--- src/rtl/getir_istek_zamanlayici.sv ---
// Instruction-fetch request sequencer between getir1, the L1B cache and getir2.
// Tracks outstanding request PS values in a FIFO, tags responses in order, and drops stale responses after a flush.
module getir_istek_zamanlayici #(
  parameter int PS_BIT       = 32,
  parameter int VERI_BIT     = 32,
  parameter int MAX_BEKLEYEN = 4,
  parameter int SAYAC_BIT    = 3
) (
  input  logic                 clk_i,
  input  logic                 rst_i,
  input  logic [PS_BIT-1:0]    g1_ps_i,
  input  logic                 g1_ps_gecerli_i,
  output logic                 g1_ps_hazir_o,
  output logic [PS_BIT-1:0]    l1b_istek_ps_o,
  output logic                 l1b_istek_gecerli_o,
  input  logic                 l1b_istek_hazir_i,
  input  logic [VERI_BIT-1:0]  l1b_buyruk_i,
  input  logic                 l1b_buyruk_gecerli_i,
  output logic                 l1b_buyruk_hazir_o,
  output logic [VERI_BIT-1:0]  g2_buyruk_o,
  output logic [PS_BIT-1:0]    g2_ps_o,
  output logic                 g2_gecerli_o,
  input  logic                 g2_hazir_i,
  input  logic                 bosalt_i,
  output logic [SAYAC_BIT-1:0] bekleyen_sayisi_o
);

  // state  | meaning
  // CALIS  | normal operation: issue requests, forward responses
  // BOSALT | flush drain: drop responses of requests issued before the flush

  localparam int PTR_BIT = (MAX_BEKLEYEN > 1) ? $clog2(MAX_BEKLEYEN) : 1;
  localparam logic [SAYAC_BIT-1:0] MAX_CNT = SAYAC_BIT'(MAX_BEKLEYEN);

  typedef enum logic {CALIS, BOSALT} durum_t;

  durum_t state, state_ns;

  logic [PS_BIT-1:0]    ps_fifo [MAX_BEKLEYEN];
  logic [PTR_BIT-1:0]   wr_ptr, rd_ptr;
  logic [SAYAC_BIT-1:0] count, drop, drop_ns;
  logic                 izin, istek_hs, cevap_hs;

  // All handshake outputs are held low while reset is asserted.
  assign izin = !rst_i && (state == CALIS) && !bosalt_i && (count < MAX_CNT);
  assign l1b_istek_gecerli_o = g1_ps_gecerli_i && izin;
  assign g1_ps_hazir_o = l1b_istek_gecerli_o && l1b_istek_hazir_i;
  assign istek_hs = g1_ps_hazir_o;
  assign l1b_istek_ps_o = g1_ps_i;

  assign l1b_buyruk_hazir_o = !rst_i &&
                              ((state == BOSALT) || bosalt_i || !g2_gecerli_o || g2_hazir_i);
  assign cevap_hs = l1b_buyruk_gecerli_i && l1b_buyruk_hazir_o;
  assign drop_ns = count - SAYAC_BIT'(cevap_hs);

  assign bekleyen_sayisi_o = count;

  always_ff @(posedge clk_i or posedge rst_i) begin
    if (rst_i) state <= CALIS;
    else       state <= state_ns;
  end

  always_comb begin
    state_ns = state;
    case (state)
      CALIS:  if (bosalt_i && drop_ns != '0) state_ns = BOSALT;
      BOSALT: if (cevap_hs && drop == SAYAC_BIT'(1)) state_ns = CALIS;
      default: state_ns = CALIS;
    endcase
  end

  always_ff @(posedge clk_i) begin
    if (istek_hs) ps_fifo[wr_ptr] <= g1_ps_i;
  end

  always_ff @(posedge clk_i or posedge rst_i) begin
    if (rst_i) begin
      wr_ptr       <= '0;
      rd_ptr       <= '0;
      count        <= '0;
      drop         <= '0;
      g2_gecerli_o <= 1'b0;
      g2_buyruk_o  <= '0;
      g2_ps_o      <= '0;
    end else if (state == BOSALT) begin
      g2_gecerli_o <= 1'b0;
      if (cevap_hs) drop <= drop - SAYAC_BIT'(1);
    end else if (bosalt_i) begin
      // A response arriving with the flush is already counted out of drop_ns.
      wr_ptr       <= '0;
      rd_ptr       <= '0;
      count        <= '0;
      drop         <= drop_ns;
      g2_gecerli_o <= 1'b0;
    end else begin
      if (istek_hs) wr_ptr <= wr_ptr + PTR_BIT'(1);
      if (cevap_hs) begin
        rd_ptr       <= rd_ptr + PTR_BIT'(1);
        g2_buyruk_o  <= l1b_buyruk_i;
        g2_ps_o      <= ps_fifo[rd_ptr];
        g2_gecerli_o <= 1'b1;
      end else if (g2_hazir_i) begin
        g2_gecerli_o <= 1'b0;
      end
      count <= count + SAYAC_BIT'(istek_hs) - SAYAC_BIT'(cevap_hs);
    end
  end

  bos_fifo_cevap : assert property (@(posedge clk_i) disable iff (rst_i)
    !(cevap_hs && state == CALIS && !bosalt_i && count == '0));

endmodule

--- config.mk ---
export PLATFORM = ihp-sg13g2
export DESIGN_NAME = getir_istek_zamanlayici
export DESIGN_NICKNAME = d
export VERILOG_FILES = /design/src/rtl/getir_istek_zamanlayici.sv
export SDC_FILE = /design/constraint.sdc
export NUM_CORES = 1
export LEC_CHECK = 0
export ABC_AREA = 1
export BUFFER_PORTS_ARGS = -buffer_cell sg13g2_buf_2
export CAP_MARGIN = 20
export CORE_MARGIN = 20
export CORE_UTILIZATION = 40
export DETAILED_ROUTE_END_ITERATION = 10
export PLACE_DENSITY = 0.61
export REMOVE_ABC_BUFFERS = 1
export SLEW_MARGIN = 20
export SYNTH_ARGS = -nofsm -noshare
export SYNTH_HDL_FRONTEND = slang
export SYNTH_SLANG_ARGS = --single-unit
export TNS_END_PERCENT = 30
--- constraint.sdc ---
create_clock -name clk_i -period 4.9 [get_ports clk_i]
set_input_delay 0.245 -clock clk_i [delete_from_list [all_inputs] [get_ports clk_i]]
set_output_delay 0.245 -clock clk_i [all_outputs]
set_load 0.01 [all_outputs]
==> results of run 1 <==
-- metrics by stage --
| step | util | instance area [sq um] | power (mW) | cells | setup slack, ns |
|---|---|---|---|---|---|
| after global routing | 0.4948 | 20270 | 5.699 | 1261 | 2.638 |
| after global placement | 0.4607 | 18870 | 4.091 | 1227 | 2.845 |
| after floorplan | - | 16650 | 3.629 | 964 | 1.116 |
| after CTS | 0.4948 | 20270 | 5.489 | 1261 | 2.811 |
| after detailed placement | 0.4607 | 18870 | 4.105 | 1227 | 2.773 |
| final | 0.4948 | 20270 | 5.446 | 1261 | 2.848 |
-- area by class of cell --
type,instances,area (sq um),area share
Tie cell,128,929.0,0.04583
Clock inverter,1,10.89,0.0005371
Sequential cell,204,9994,0.4930
Inverter,84,460.9,0.02274
Clock buffer,33,1388,0.06847
Timing Repair Buffer,263,2223,0.1096
Multi-Input combinational cell,548,5265,0.2598
-- registers in the layout (all words and copies together) (netlist names) --
name,count
state,1
g2_buyruk_o,32
rd_ptr,2
g2_gecerli_o,1
ps_fifo,128
g2_ps_o,32
wr_ptr,2
bekleyen_sayisi_o,3
drop,3
-- layer usage --
layer | up-vias | GRT usage | wire (um) | share of wire
Metal1 | 3739 | - | - | -
Metal4 | 0 | 0 | 231 | 0.0075
Metal3 | 49 | 0.1162 | 14610 | 0.47
Metal5 | - | 0 | 0 | 0
Metal2 | 3124 | 0.1565 | 16090 | 0.52
-- final timing paths --
check	startpoint	end	slack, ns	depth (start not counted)
worst max-delay path	state	g2_ps_o[24]	2.85	10
worst min-delay path	l1b_buyruk_i[9]	g2_buyruk_o[9]	0.14	2
worst max register to register	state	g2_ps_o[24]	2.85	10
worst min register to register	ps_fifo[0][1]	ps_fifo[0][1]	0.29	2
max in group asynchronous	rst_i	g2_ps_o[25]	3.55	7
min in group asynchronous	rst_i	state	0.27	2
-- Yosys cell counts, drive strengths merged --
master,count,area (sq um)
a21oi,36,326.6
a22oi,2,21.70
and2,1,9.072
buf,91,1067
dfrbpq,204,9994
inv,84,460.9
mux2,65,1179
nand2,148,1081
nand2b,2,18.14
nand3,13,117.9
nand4,2,21.77
nor2,38,279.4
nor2b,2,21.77
nor3,1,16.33
nor4,1,10.89
o21ai,235,2132
tiehi,1,7.258
xnor2,1,14.52
xor2,1,14.52
-- report_power, final --
group	total [mW]	internal (mW)	switching, mW
registers	2.98	2.83	0.145
clock network	1.37	0.902	0.471
logic	1.09	0.481	0.611
-- worst max-delay path: cells and delay by family, from the launching register on --
kind	cells	cell delay, ns
buf+inv	5	0.95
simple gates	4	0.53
flops	1	0.24
mux	1	0.21
-- logic make-up (layout without fill, tap and decap cells) --
kind of cell	after synthesis	after routing	share of synthesized area
xor gates and xnor gates	2	2	0.001729
other	1	128	0.0004322
AOI/OAI and AO/OA	273	273	0.1477
buffers and inverters	175	381	0.09097
and+or+nand+nor	208	208	0.09389
DFF	204	204	0.5951
muxes	65	65	0.07023
==> metrics.yaml, run 1 <==
status:
  status: "complete, no violations"
final_layout:
  fillers: 2359
  mostFrequentLayoutCells: "235 x o21ai_1, 204 x dfrbpq_1, 173 x buf_2, 146 x nand2_1, 128 x tiehi"
  mostFrequentLayoutCell: "o21ai_1"
  drive_gt1_frac: 0.1697
  antenna_cells: 0
  final_nets: 1331
  area_growth_pct: 20.70
sta:
  finalSetupViolCount: 0
  rsz0062_at_grt: "false"
  slew_viol_final: 0
  worst_pin_slew_ns: 0.3140
  fin_crit_ns: 2.052
  final.period_utilization: 0.4188
  drv_fanout: 0
  hold_slack_ns: 0.1367
  relSlewSlack: 0.8748
  fmax_ghz: 0.4873
  fin_setup_tns_ns: 0
  skew_ns: 0.007701
  finalHoldViolCount: 0
setup_path:
  cp_slowest_stage_delay_ns: 0.27
  cp_cell_sequence: "nor2_2, nand2_2, nand3_1, inv_2, nand2_1, buf_1, buf_1, buf_1, buf_1, mux2_1"
  cpMaxStageDelayCell: "buf_1"
  critPathLaunchType: "flip-flop"
  crit_fanout: 8
  crit_required_ns: 5.08
  endpoint_kind: "flip-flop"
  crit_path_frequent_cell: "buf_1"
  crit_type: "reg -> reg"
  cp.arrival_ns: 2.23
clocking:
  insertion_delay_ns: 0.30
  cts-buffers-inserted: 31
  postCtsSetupBuffers: 0
  cts_max_level: 2
  path_clk_slew_ns: 0.03
  ctsHoldBuffers: 0
  cts-root-buf: "buf_8"
  cts_buffer_depth: 3
  cts_tree: "built"
  clock-sinks: 204
  cts_resized: 0
global_routing:
  grt_max_degree: 9
  grt_antenna_before_repair: 0
  grt_pass1_wl_um: 48240
  grt_pass1_vias: 7397
  grtUsageTotal: 0.06722
  grt.overflow.total: 0
power:
  ir_drop_mv: 3.773
  powerDensity_nw_per_um2: 268.7
  leakage_nw: 1410
job:
  cap_violations: 0
detailed_routing:
  antenna_left: 0
  dr.pass1.iters: 4
  drc: 0
  vias: 6912
  drt-initial-drc-count: 309
  viasPerCell: 5.481
  routedWlPerCell_um: 24.53
  wl_um: 30930
die:
  start_util: 0.4100
  die_w_um: 244.9
  die_h_um: 244.9
  taps: 0
  ios: 174
  rows: 53
  core_sq_um: 40970
  dieArea_sq_um: 59980
logic_synthesis:
  synthDistinctLibCells: 27
  yosysSeqAreaShare: 0.5951
  synth_area_sq_um: 16790
  ys_warn_count: 1
  ys_ff_latch: 204
  netlist_instances: 928
  syn_avg_cell_area_sq_um: 18.10
placement:
  post-dp-hpwl_um: 24360
  portBuffers: 173
  place_congestion: 0.5785
worst_hold_path:
  hold_class: "in -> reg"
(Power assumes the default switching activity.)
==> run 2: changes to the inputs <==
--- a/config.mk
+++ b/config.mk
@@ -11,7 +11,7 @@
 export CORE_MARGIN = 20
 export CORE_UTILIZATION = 40
 export DETAILED_ROUTE_END_ITERATION = 10
-export PLACE_DENSITY = 0.61
+export PLACE_DENSITY = 0.64
 export REMOVE_ABC_BUFFERS = 1
 export SLEW_MARGIN = 20
 export SYNTH_ARGS = -nofsm -noshare
==> constraint.sdc (replaced) <==
create_clock -name clk_i -period 1.8 [get_ports clk_i]
set_input_delay 0.09 -clock clk_i [delete_from_list [all_inputs] [get_ports clk_i]]
set_output_delay 0.09 -clock clk_i [all_outputs]
set_load 0.01 [all_outputs]
==> metrics.yaml, run 2 (synthesis gave the netlist of run 1 again) <==
status:
  status: "complete, no violations"
final_layout:
  top_regs: "ps_fifo (128), g2_buyruk_o (32), g2_ps_o (32)"
  largest_register_ffs: 128  # unchanged
  multiInputGateArea_sq_um: 5265  # unchanged
  regArea_sq_um: 9994  # unchanged
  antenna_cells: 0  # unchanged
  drive_gt1_frac: 0.1670  # -0.002659
  finalNonFillerCells: 1311  # +4.0%
  top_register: "ps_fifo"
  fillers: 2280  # -3.3%
  area_growth_pct: 24.85
  mostFrequentLayoutCells: "235 x o21ai_1, 204 x dfrbpq_1, 175 x buf_2, 146 x nand2_1, 128 x tiehi"
  final_nets: 1381  # +3.8%
  mostFrequentLayoutCell: "o21ai_1"
detailed_routing:
  antenna_left: 0  # unchanged
  vias: 7190  # +4.0%
  drt-initial-drc-count: 300  # -2.9%
  wl_um: 33180  # +7.2%
  dr.pass1.iters: 4  # unchanged
  viasPerCell: 5.484  # about the same
  routedWlPerCell_um: 25.31  # +3.2%
  drc: 0  # unchanged
die:
  start_util: 0.4100  # unchanged
  die_w_um: 244.9  # unchanged
  core_sq_um: 40970  # unchanged
  dieArea_sq_um: 59980  # unchanged
  rows: 53  # unchanged
  die_h_um: 244.9  # unchanged
  taps: 0  # unchanged
  ios: 174  # unchanged
clocking:
  cts_resized: 0  # unchanged
  cts_buffer_depth: 3  # unchanged
  ctsHoldBuffers: 32  # +32
  cts-root-buf: "buf_8"
  cts-buffers-inserted: 31  # unchanged
  postCtsSetupBuffers: 0  # unchanged
  cts_tree: "built"
  cts_max_level: 2  # unchanged
  insertion_delay_ns: 0.30  # about the same
  clock-sinks: 204  # unchanged
  path_clk_slew_ns: 0.03  # about the same
sta:
  skew_ns: 0.004567  # -0.003134 ns
  fin_crit_ns: 1.519  # -0.5327 ns
  worst_pin_slew_ns: 0.2438  # -0.07020 ns
  fmax_ghz: 0.6582  # +35%
  rsz0062_at_grt: "false"
  finalHoldViolCount: 0  # unchanged
  finalSetupViolCount: 0  # unchanged
  drv_fanout: 0  # unchanged
  relSlewSlack: 0.9028  # +0.02799
  fin_setup_tns_ns: 0  # unchanged
  final.period_utilization: 0.8441  # +0.4253
  slew_viol_final: 0  # unchanged
global_routing:
  grt_antenna_before_repair: 0  # unchanged
  grt_pass1_wl_um: 51490  # +6.7%
  grt.overflow.total: 0  # unchanged
  grt_pass1_vias: 7562  # +2.2%
  grtUsageTotal: 0.07193  # +0.004708
  grt_max_degree: 9  # unchanged
power:
  pwr-share-comb: 0.205  # +0.005
  leakage_nw: 1386  # -1.7%
  p_switching_mw: 3.391  # +180%
  clkPwrFrac: 0.251  # about the same
  p_int_mw: 11.55  # +170%
  pwr-share-seq: 0.544  # -0.003
  powerDensity_nw_per_um2: 712.8  # +170%
  switching_share: 0.2269  # +0.001565
  ir_drop_mv: 11.35  # +200%
setup_path:
  worstSetupEndpoint: "g2_buyruk_o[0]"
  endpoint_kind: "flip-flop"
  critPathLaunchType: "flip-flop"
  r2r_end: "g2_buyruk_o[0]"
  r2r_cells: 8  # -2
  crit_type: "reg -> reg"
  reg2reg_setup_slack_ns: 0.28  # -2.57 ns
  cp.arrival_ns: 1.70  # -0.53 ns
  crit_required_ns: 1.98  # -3.10 ns
  startpoint: "state"
  crit_fanout: 8  # unchanged
  r2r_start: "state"
placement:
  portBuffers: 173  # unchanged
  place_congestion: 0.5867  # +1.4%
  dpl.cell_count: 1245  # +1.5%
  post-dp-hpwl_um: 24970  # +2.5%
job:
  cap_violations: 0  # unchanged
worst_hold_path:
  hold_class: "in -> reg"
==> run 2: stage by stage <==
step                hold slack (ns)    util  power (mW)  cell area [sq um]  setup slack [ns]
global route                0.01778  0.5118       15.62              20970            0.1254
CTS                       0.0002190  0.5118       15.03              20970            0.2419
global placement             0.2771  0.4649       11.16              19050            0.3040
finish                      0.03426  0.5118       14.95              20970            0.2807
floorplan                    0.1800       -       9.878              16650            -1.829
detailed placement           0.2814  0.4649       11.21              19050            0.2603
==> run 2: power groups by stage <==
stage | clock network (mW) | registers, mW | logic, mW
2_1_floorplan | 0 | 8.25 | 1.62
3_3_place_gp | 0 | 8.17 | 2.99
3_5_place_dp | 0 | 8.17 | 3.04
4_1_cts | 3.81 | 8.13 | 3.09
5_1_grt | 3.96 | 8.23 | 3.43
6_report | 3.75 | 8.13 | 3.07
==> run 2: metal layers <==
| metal | GRT usage | wire length, um | vias to the layer above |
|---|---|---|---|
| Metal5 | 0 | 2 | - |
| Metal4 | 0 | 334 | 2 |
| Metal3 | 0.1251 | 16000 | 92 |
| Metal2 | 0.1665 | 16840 | 3249 |
| Metal1 | - | - | 3847 |
==> run 2: area by class of cell <==
class / count / area share
repair buffers: 313 / 0.1392
clock buffers: 33 / 0.06620
multi-input cells: 548 / 0.2511
clock inverters: 1 / 0.0005192
tie cells: 128 / 0.04431
inverters: 84 / 0.02198
flip-flops and latches: 204 / 0.4766
==> run 2: worst min path at each step <==
stage                         from                end  slack, ns  cells after the start
floorplan               g1_ps_i[0]  l1b_istek_ps_o[0]       0.18                      0
global placement     ps_fifo[2][9]      ps_fifo[2][9]       0.28                      2
detailed placement  ps_fifo[2][30]     ps_fifo[2][30]       0.28                      2
CTS                     g2_hazir_i       g2_gecerli_o     0.0002                      4
global route            g2_hazir_i       g2_gecerli_o       0.02                      4
finish                  g2_hazir_i       g2_gecerli_o       0.03                      4
==> run 2: critical path, cell delays in order, from the launching register on <==
cell and delay (ns):
dfrbpq_1 0.26, nor2_2 0.14, nand2_2 0.08, nand3_1 0.16, inv_2 0.07, nand2_1 0.19, buf_8 0.15, buf_1 0.18
mux2_1 0.18
==> run 3: changes to the inputs <==
--- a/config.mk
+++ b/config.mk
@@ -11,7 +11,7 @@
 export CORE_MARGIN = 20
 export CORE_UTILIZATION = 40
 export DETAILED_ROUTE_END_ITERATION = 10
-export PLACE_DENSITY = 0.64
+export PLACE_DENSITY = 0.61
 export REMOVE_ABC_BUFFERS = 1
 export SLEW_MARGIN = 20
 export SYNTH_ARGS = -nofsm -noshare
==> constraint.sdc (replaced) <==
create_clock -name clk_i -period 1.5 [get_ports clk_i]
set_input_delay 0.075 -clock clk_i [delete_from_list [all_inputs] [get_ports clk_i]]
set_output_delay 0.075 -clock clk_i [all_outputs]
set_load 0.01 [all_outputs]
==> metrics.yaml, run 3 (synthesis gave the netlist of run 1 again) <==
status:
  status: "complete, no violations"
sta:
  finalHoldViolCount: 0  # unchanged
  fmax_ghz: 0.7380  # +12%
  slew_viol_final: 0  # unchanged
  relSlewSlack: 0.8999  # -0.002861
  hold_slack_ns: 0.02390  # -0.01037 ns
  skew_ns: 0.005457  # +0.0008894 ns
  fin_setup_tns_ns: 0  # unchanged
  worst_pin_slew_ns: 0.2509  # +0.007173 ns
  final.period_utilization: 0.9033  # +0.05927
  drv_fanout: 0  # unchanged
  finalSetupViolCount: 0  # unchanged
  fin_ws_ns: 0.1450  # -0.1357 ns
  rsz0062_at_grt: "true"
  fin_crit_ns: 1.355  # -0.1643 ns
placement:
  post-dp-hpwl_um: 24380  # -2.3%
  dpl_cell_area_sq_um: 19140  # +0.48%
  place_congestion: 0.5866  # about the same
  dpl.cell_count: 1251  # +0.48%
  post-place-ws_ns: 0.1009  # -0.1594 ns
  portBuffers: 173  # unchanged
detailed_routing:
  drc: 0  # unchanged
  routedWlPerCell_um: 24.60  # -2.8%
  dr.pass1.iters: 4  # unchanged
  antenna_left: 0  # unchanged
  drt-initial-drc-count: 217  # -28%
  vias: 7127  # -0.88%
  viasPerCell: 5.407  # -1.4%
  wl_um: 32420  # -2.3%
clocking:
  cts_buffer_depth: 3  # unchanged
  cts-buffers-inserted: 31  # unchanged
  cts-root-buf: "buf_8"
  insertion_delay_ns: 0.30  # about the same
  cts_max_level: 2  # unchanged
  clock-sinks: 204  # unchanged
  cts_tree: "built"
  path_clk_slew_ns: 0.03  # about the same
global_routing:
  grt_pass1_wl_um: 49900  # -3.1%
  grt_antenna_before_repair: 0  # unchanged
  grt_max_degree: 9  # unchanged
  grt_pass1_vias: 7301  # -3.5%
  grt.overflow.total: 0  # unchanged
  grtUsageTotal: 0.06978  # -0.002156
final_layout:
  final_core_util: 0.5148  # +0.002967
  top_register: "ps_fifo"
  mostFrequentLayoutCell: "o21ai_1"
  antenna_cells: 0  # unchanged
  finalNonFillerCells: 1318  # +0.53%
  mostFrequentLayoutCells: "235 x o21ai_1, 204 x dfrbpq_1, 192 x buf_2, 146 x nand2_1, 128 x tiehi"
  area_growth_pct: 25.57
  top_regs: "ps_fifo (128), g2_buyruk_o (32), g2_ps_o (32)"
  final_area_sq_um: 21090  # +0.58%
  drive_gt1_frac: 0.1813  # +0.01429
  largest_register_ffs: 128  # unchanged
  final_nets: 1388  # +0.51%
setup_path:
  crit_fanout: 8  # unchanged
  crit_type: "reg -> reg"
  critPathLaunchType: "flip-flop"
  endpoint_kind: "flip-flop"
  cp.arrival_ns: 1.52  # -0.18 ns
  crit_required_ns: 1.67  # -0.31 ns
die:
  taps: 0  # unchanged
  core_sq_um: 40970  # unchanged
  die_w_um: 244.9  # unchanged
  start_util: 0.4100  # unchanged
  die_h_um: 244.9  # unchanged
  ios: 174  # unchanged
  dieArea_sq_um: 59980  # unchanged
  rows: 53  # unchanged
power:
  powerDensity_nw_per_um2: 855.7  # +20%
  ir_drop_mv: 10.19  # -10%
  pwr-share-comb: 0.211  # +0.006
  pwr-share-seq: 0.537  # -0.007
  p_switching_mw: 4.104  # +21%
  power_mw: 18.05  # +21%
  leakage_nw: 1381  # -0.39%
  clkPwrFrac: 0.251  # about the same
  switching_share: 0.2274  # +0.0005485
  p_int_mw: 13.94  # +21%
job:
  cap_violations: 0  # unchanged
worst_hold_path:
  hold_class: "in -> reg"
-- run 3: layout make-up --
| type | count | area (sq um) |
|---|---|---|
| clock inverter | 1 | 10.89 |
| multi-input combinational | 548 | 5265 |
| clock buffer | 33 | 1388 |
| fill | 2274 | 19880 |
| timing repair buffer | 320 | 3041 |
| inverter | 84 | 460.9 |
| tie | 128 | 929.0 |
| sequential | 204 | 9994 |
-- run 3: timing repair --
action / in CTS / in global routing
gates resized for setup: 0 / 6
endpoints found under the hold margin: 33 / 0
endpoints found under the setup margin: 0 / 19
setup buffers: 0 / 0
hold buffers: 33 / 0
-- run 3: routing by layer --
| layer | vias to the layer above | routed length [um] | GRT usage |
|---|---|---|---|
| Metal1 | 3875 | - | - |
| Metal5 | - | 0 | 0 |
| Metal2 | 3193 | 17110 | 0.1651 |
| Metal4 | 0 | 222 | 0 |
| Metal3 | 59 | 15090 | 0.1186 |
-- run 3: power by group through the flow --
stage / logic (mW) / clock network, mW / registers [mW]
after global routing: 4.27 / 4.77 / 9.82
after CTS: 3.87 / 4.59 / 9.71
final: 3.82 / 4.53 / 9.70
after detailed placement: 3.79 / 0 / 9.76
after global placement: 3.75 / 0 / 9.74
after floorplan: 1.95 / 0 / 9.91
-- run 3: final timing paths --
check / from / endpoint / slack, ns / cells past startpoint
min: g1_ps_i[3] / ps_fifo[1][3] / 0.02 / 3
min in group asynchronous: rst_i / bekleyen_sayisi_o[0] / 0.37 / 4
max: state / ps_fifo[0][25] / 0.15 / 8
min reg2reg: ps_fifo[2][27] / ps_fifo[2][27] / 0.29 / 2
max in group asynchronous: rst_i / g2_ps_o[25] / 0.59 / 6
max reg2reg: state / ps_fifo[0][25] / 0.15 / 8
-- run 3: critical path, cell delays in order, from the launching register on --
cell	delay, ns
dfrbpq_1	0.18
nor2_2	0.12
inv_2	0.05
nor3_2	0.08
and2_1	0.17
nand3_1	0.23
buf_4	0.17
buf_2	0.12
o21ai_1	0.10
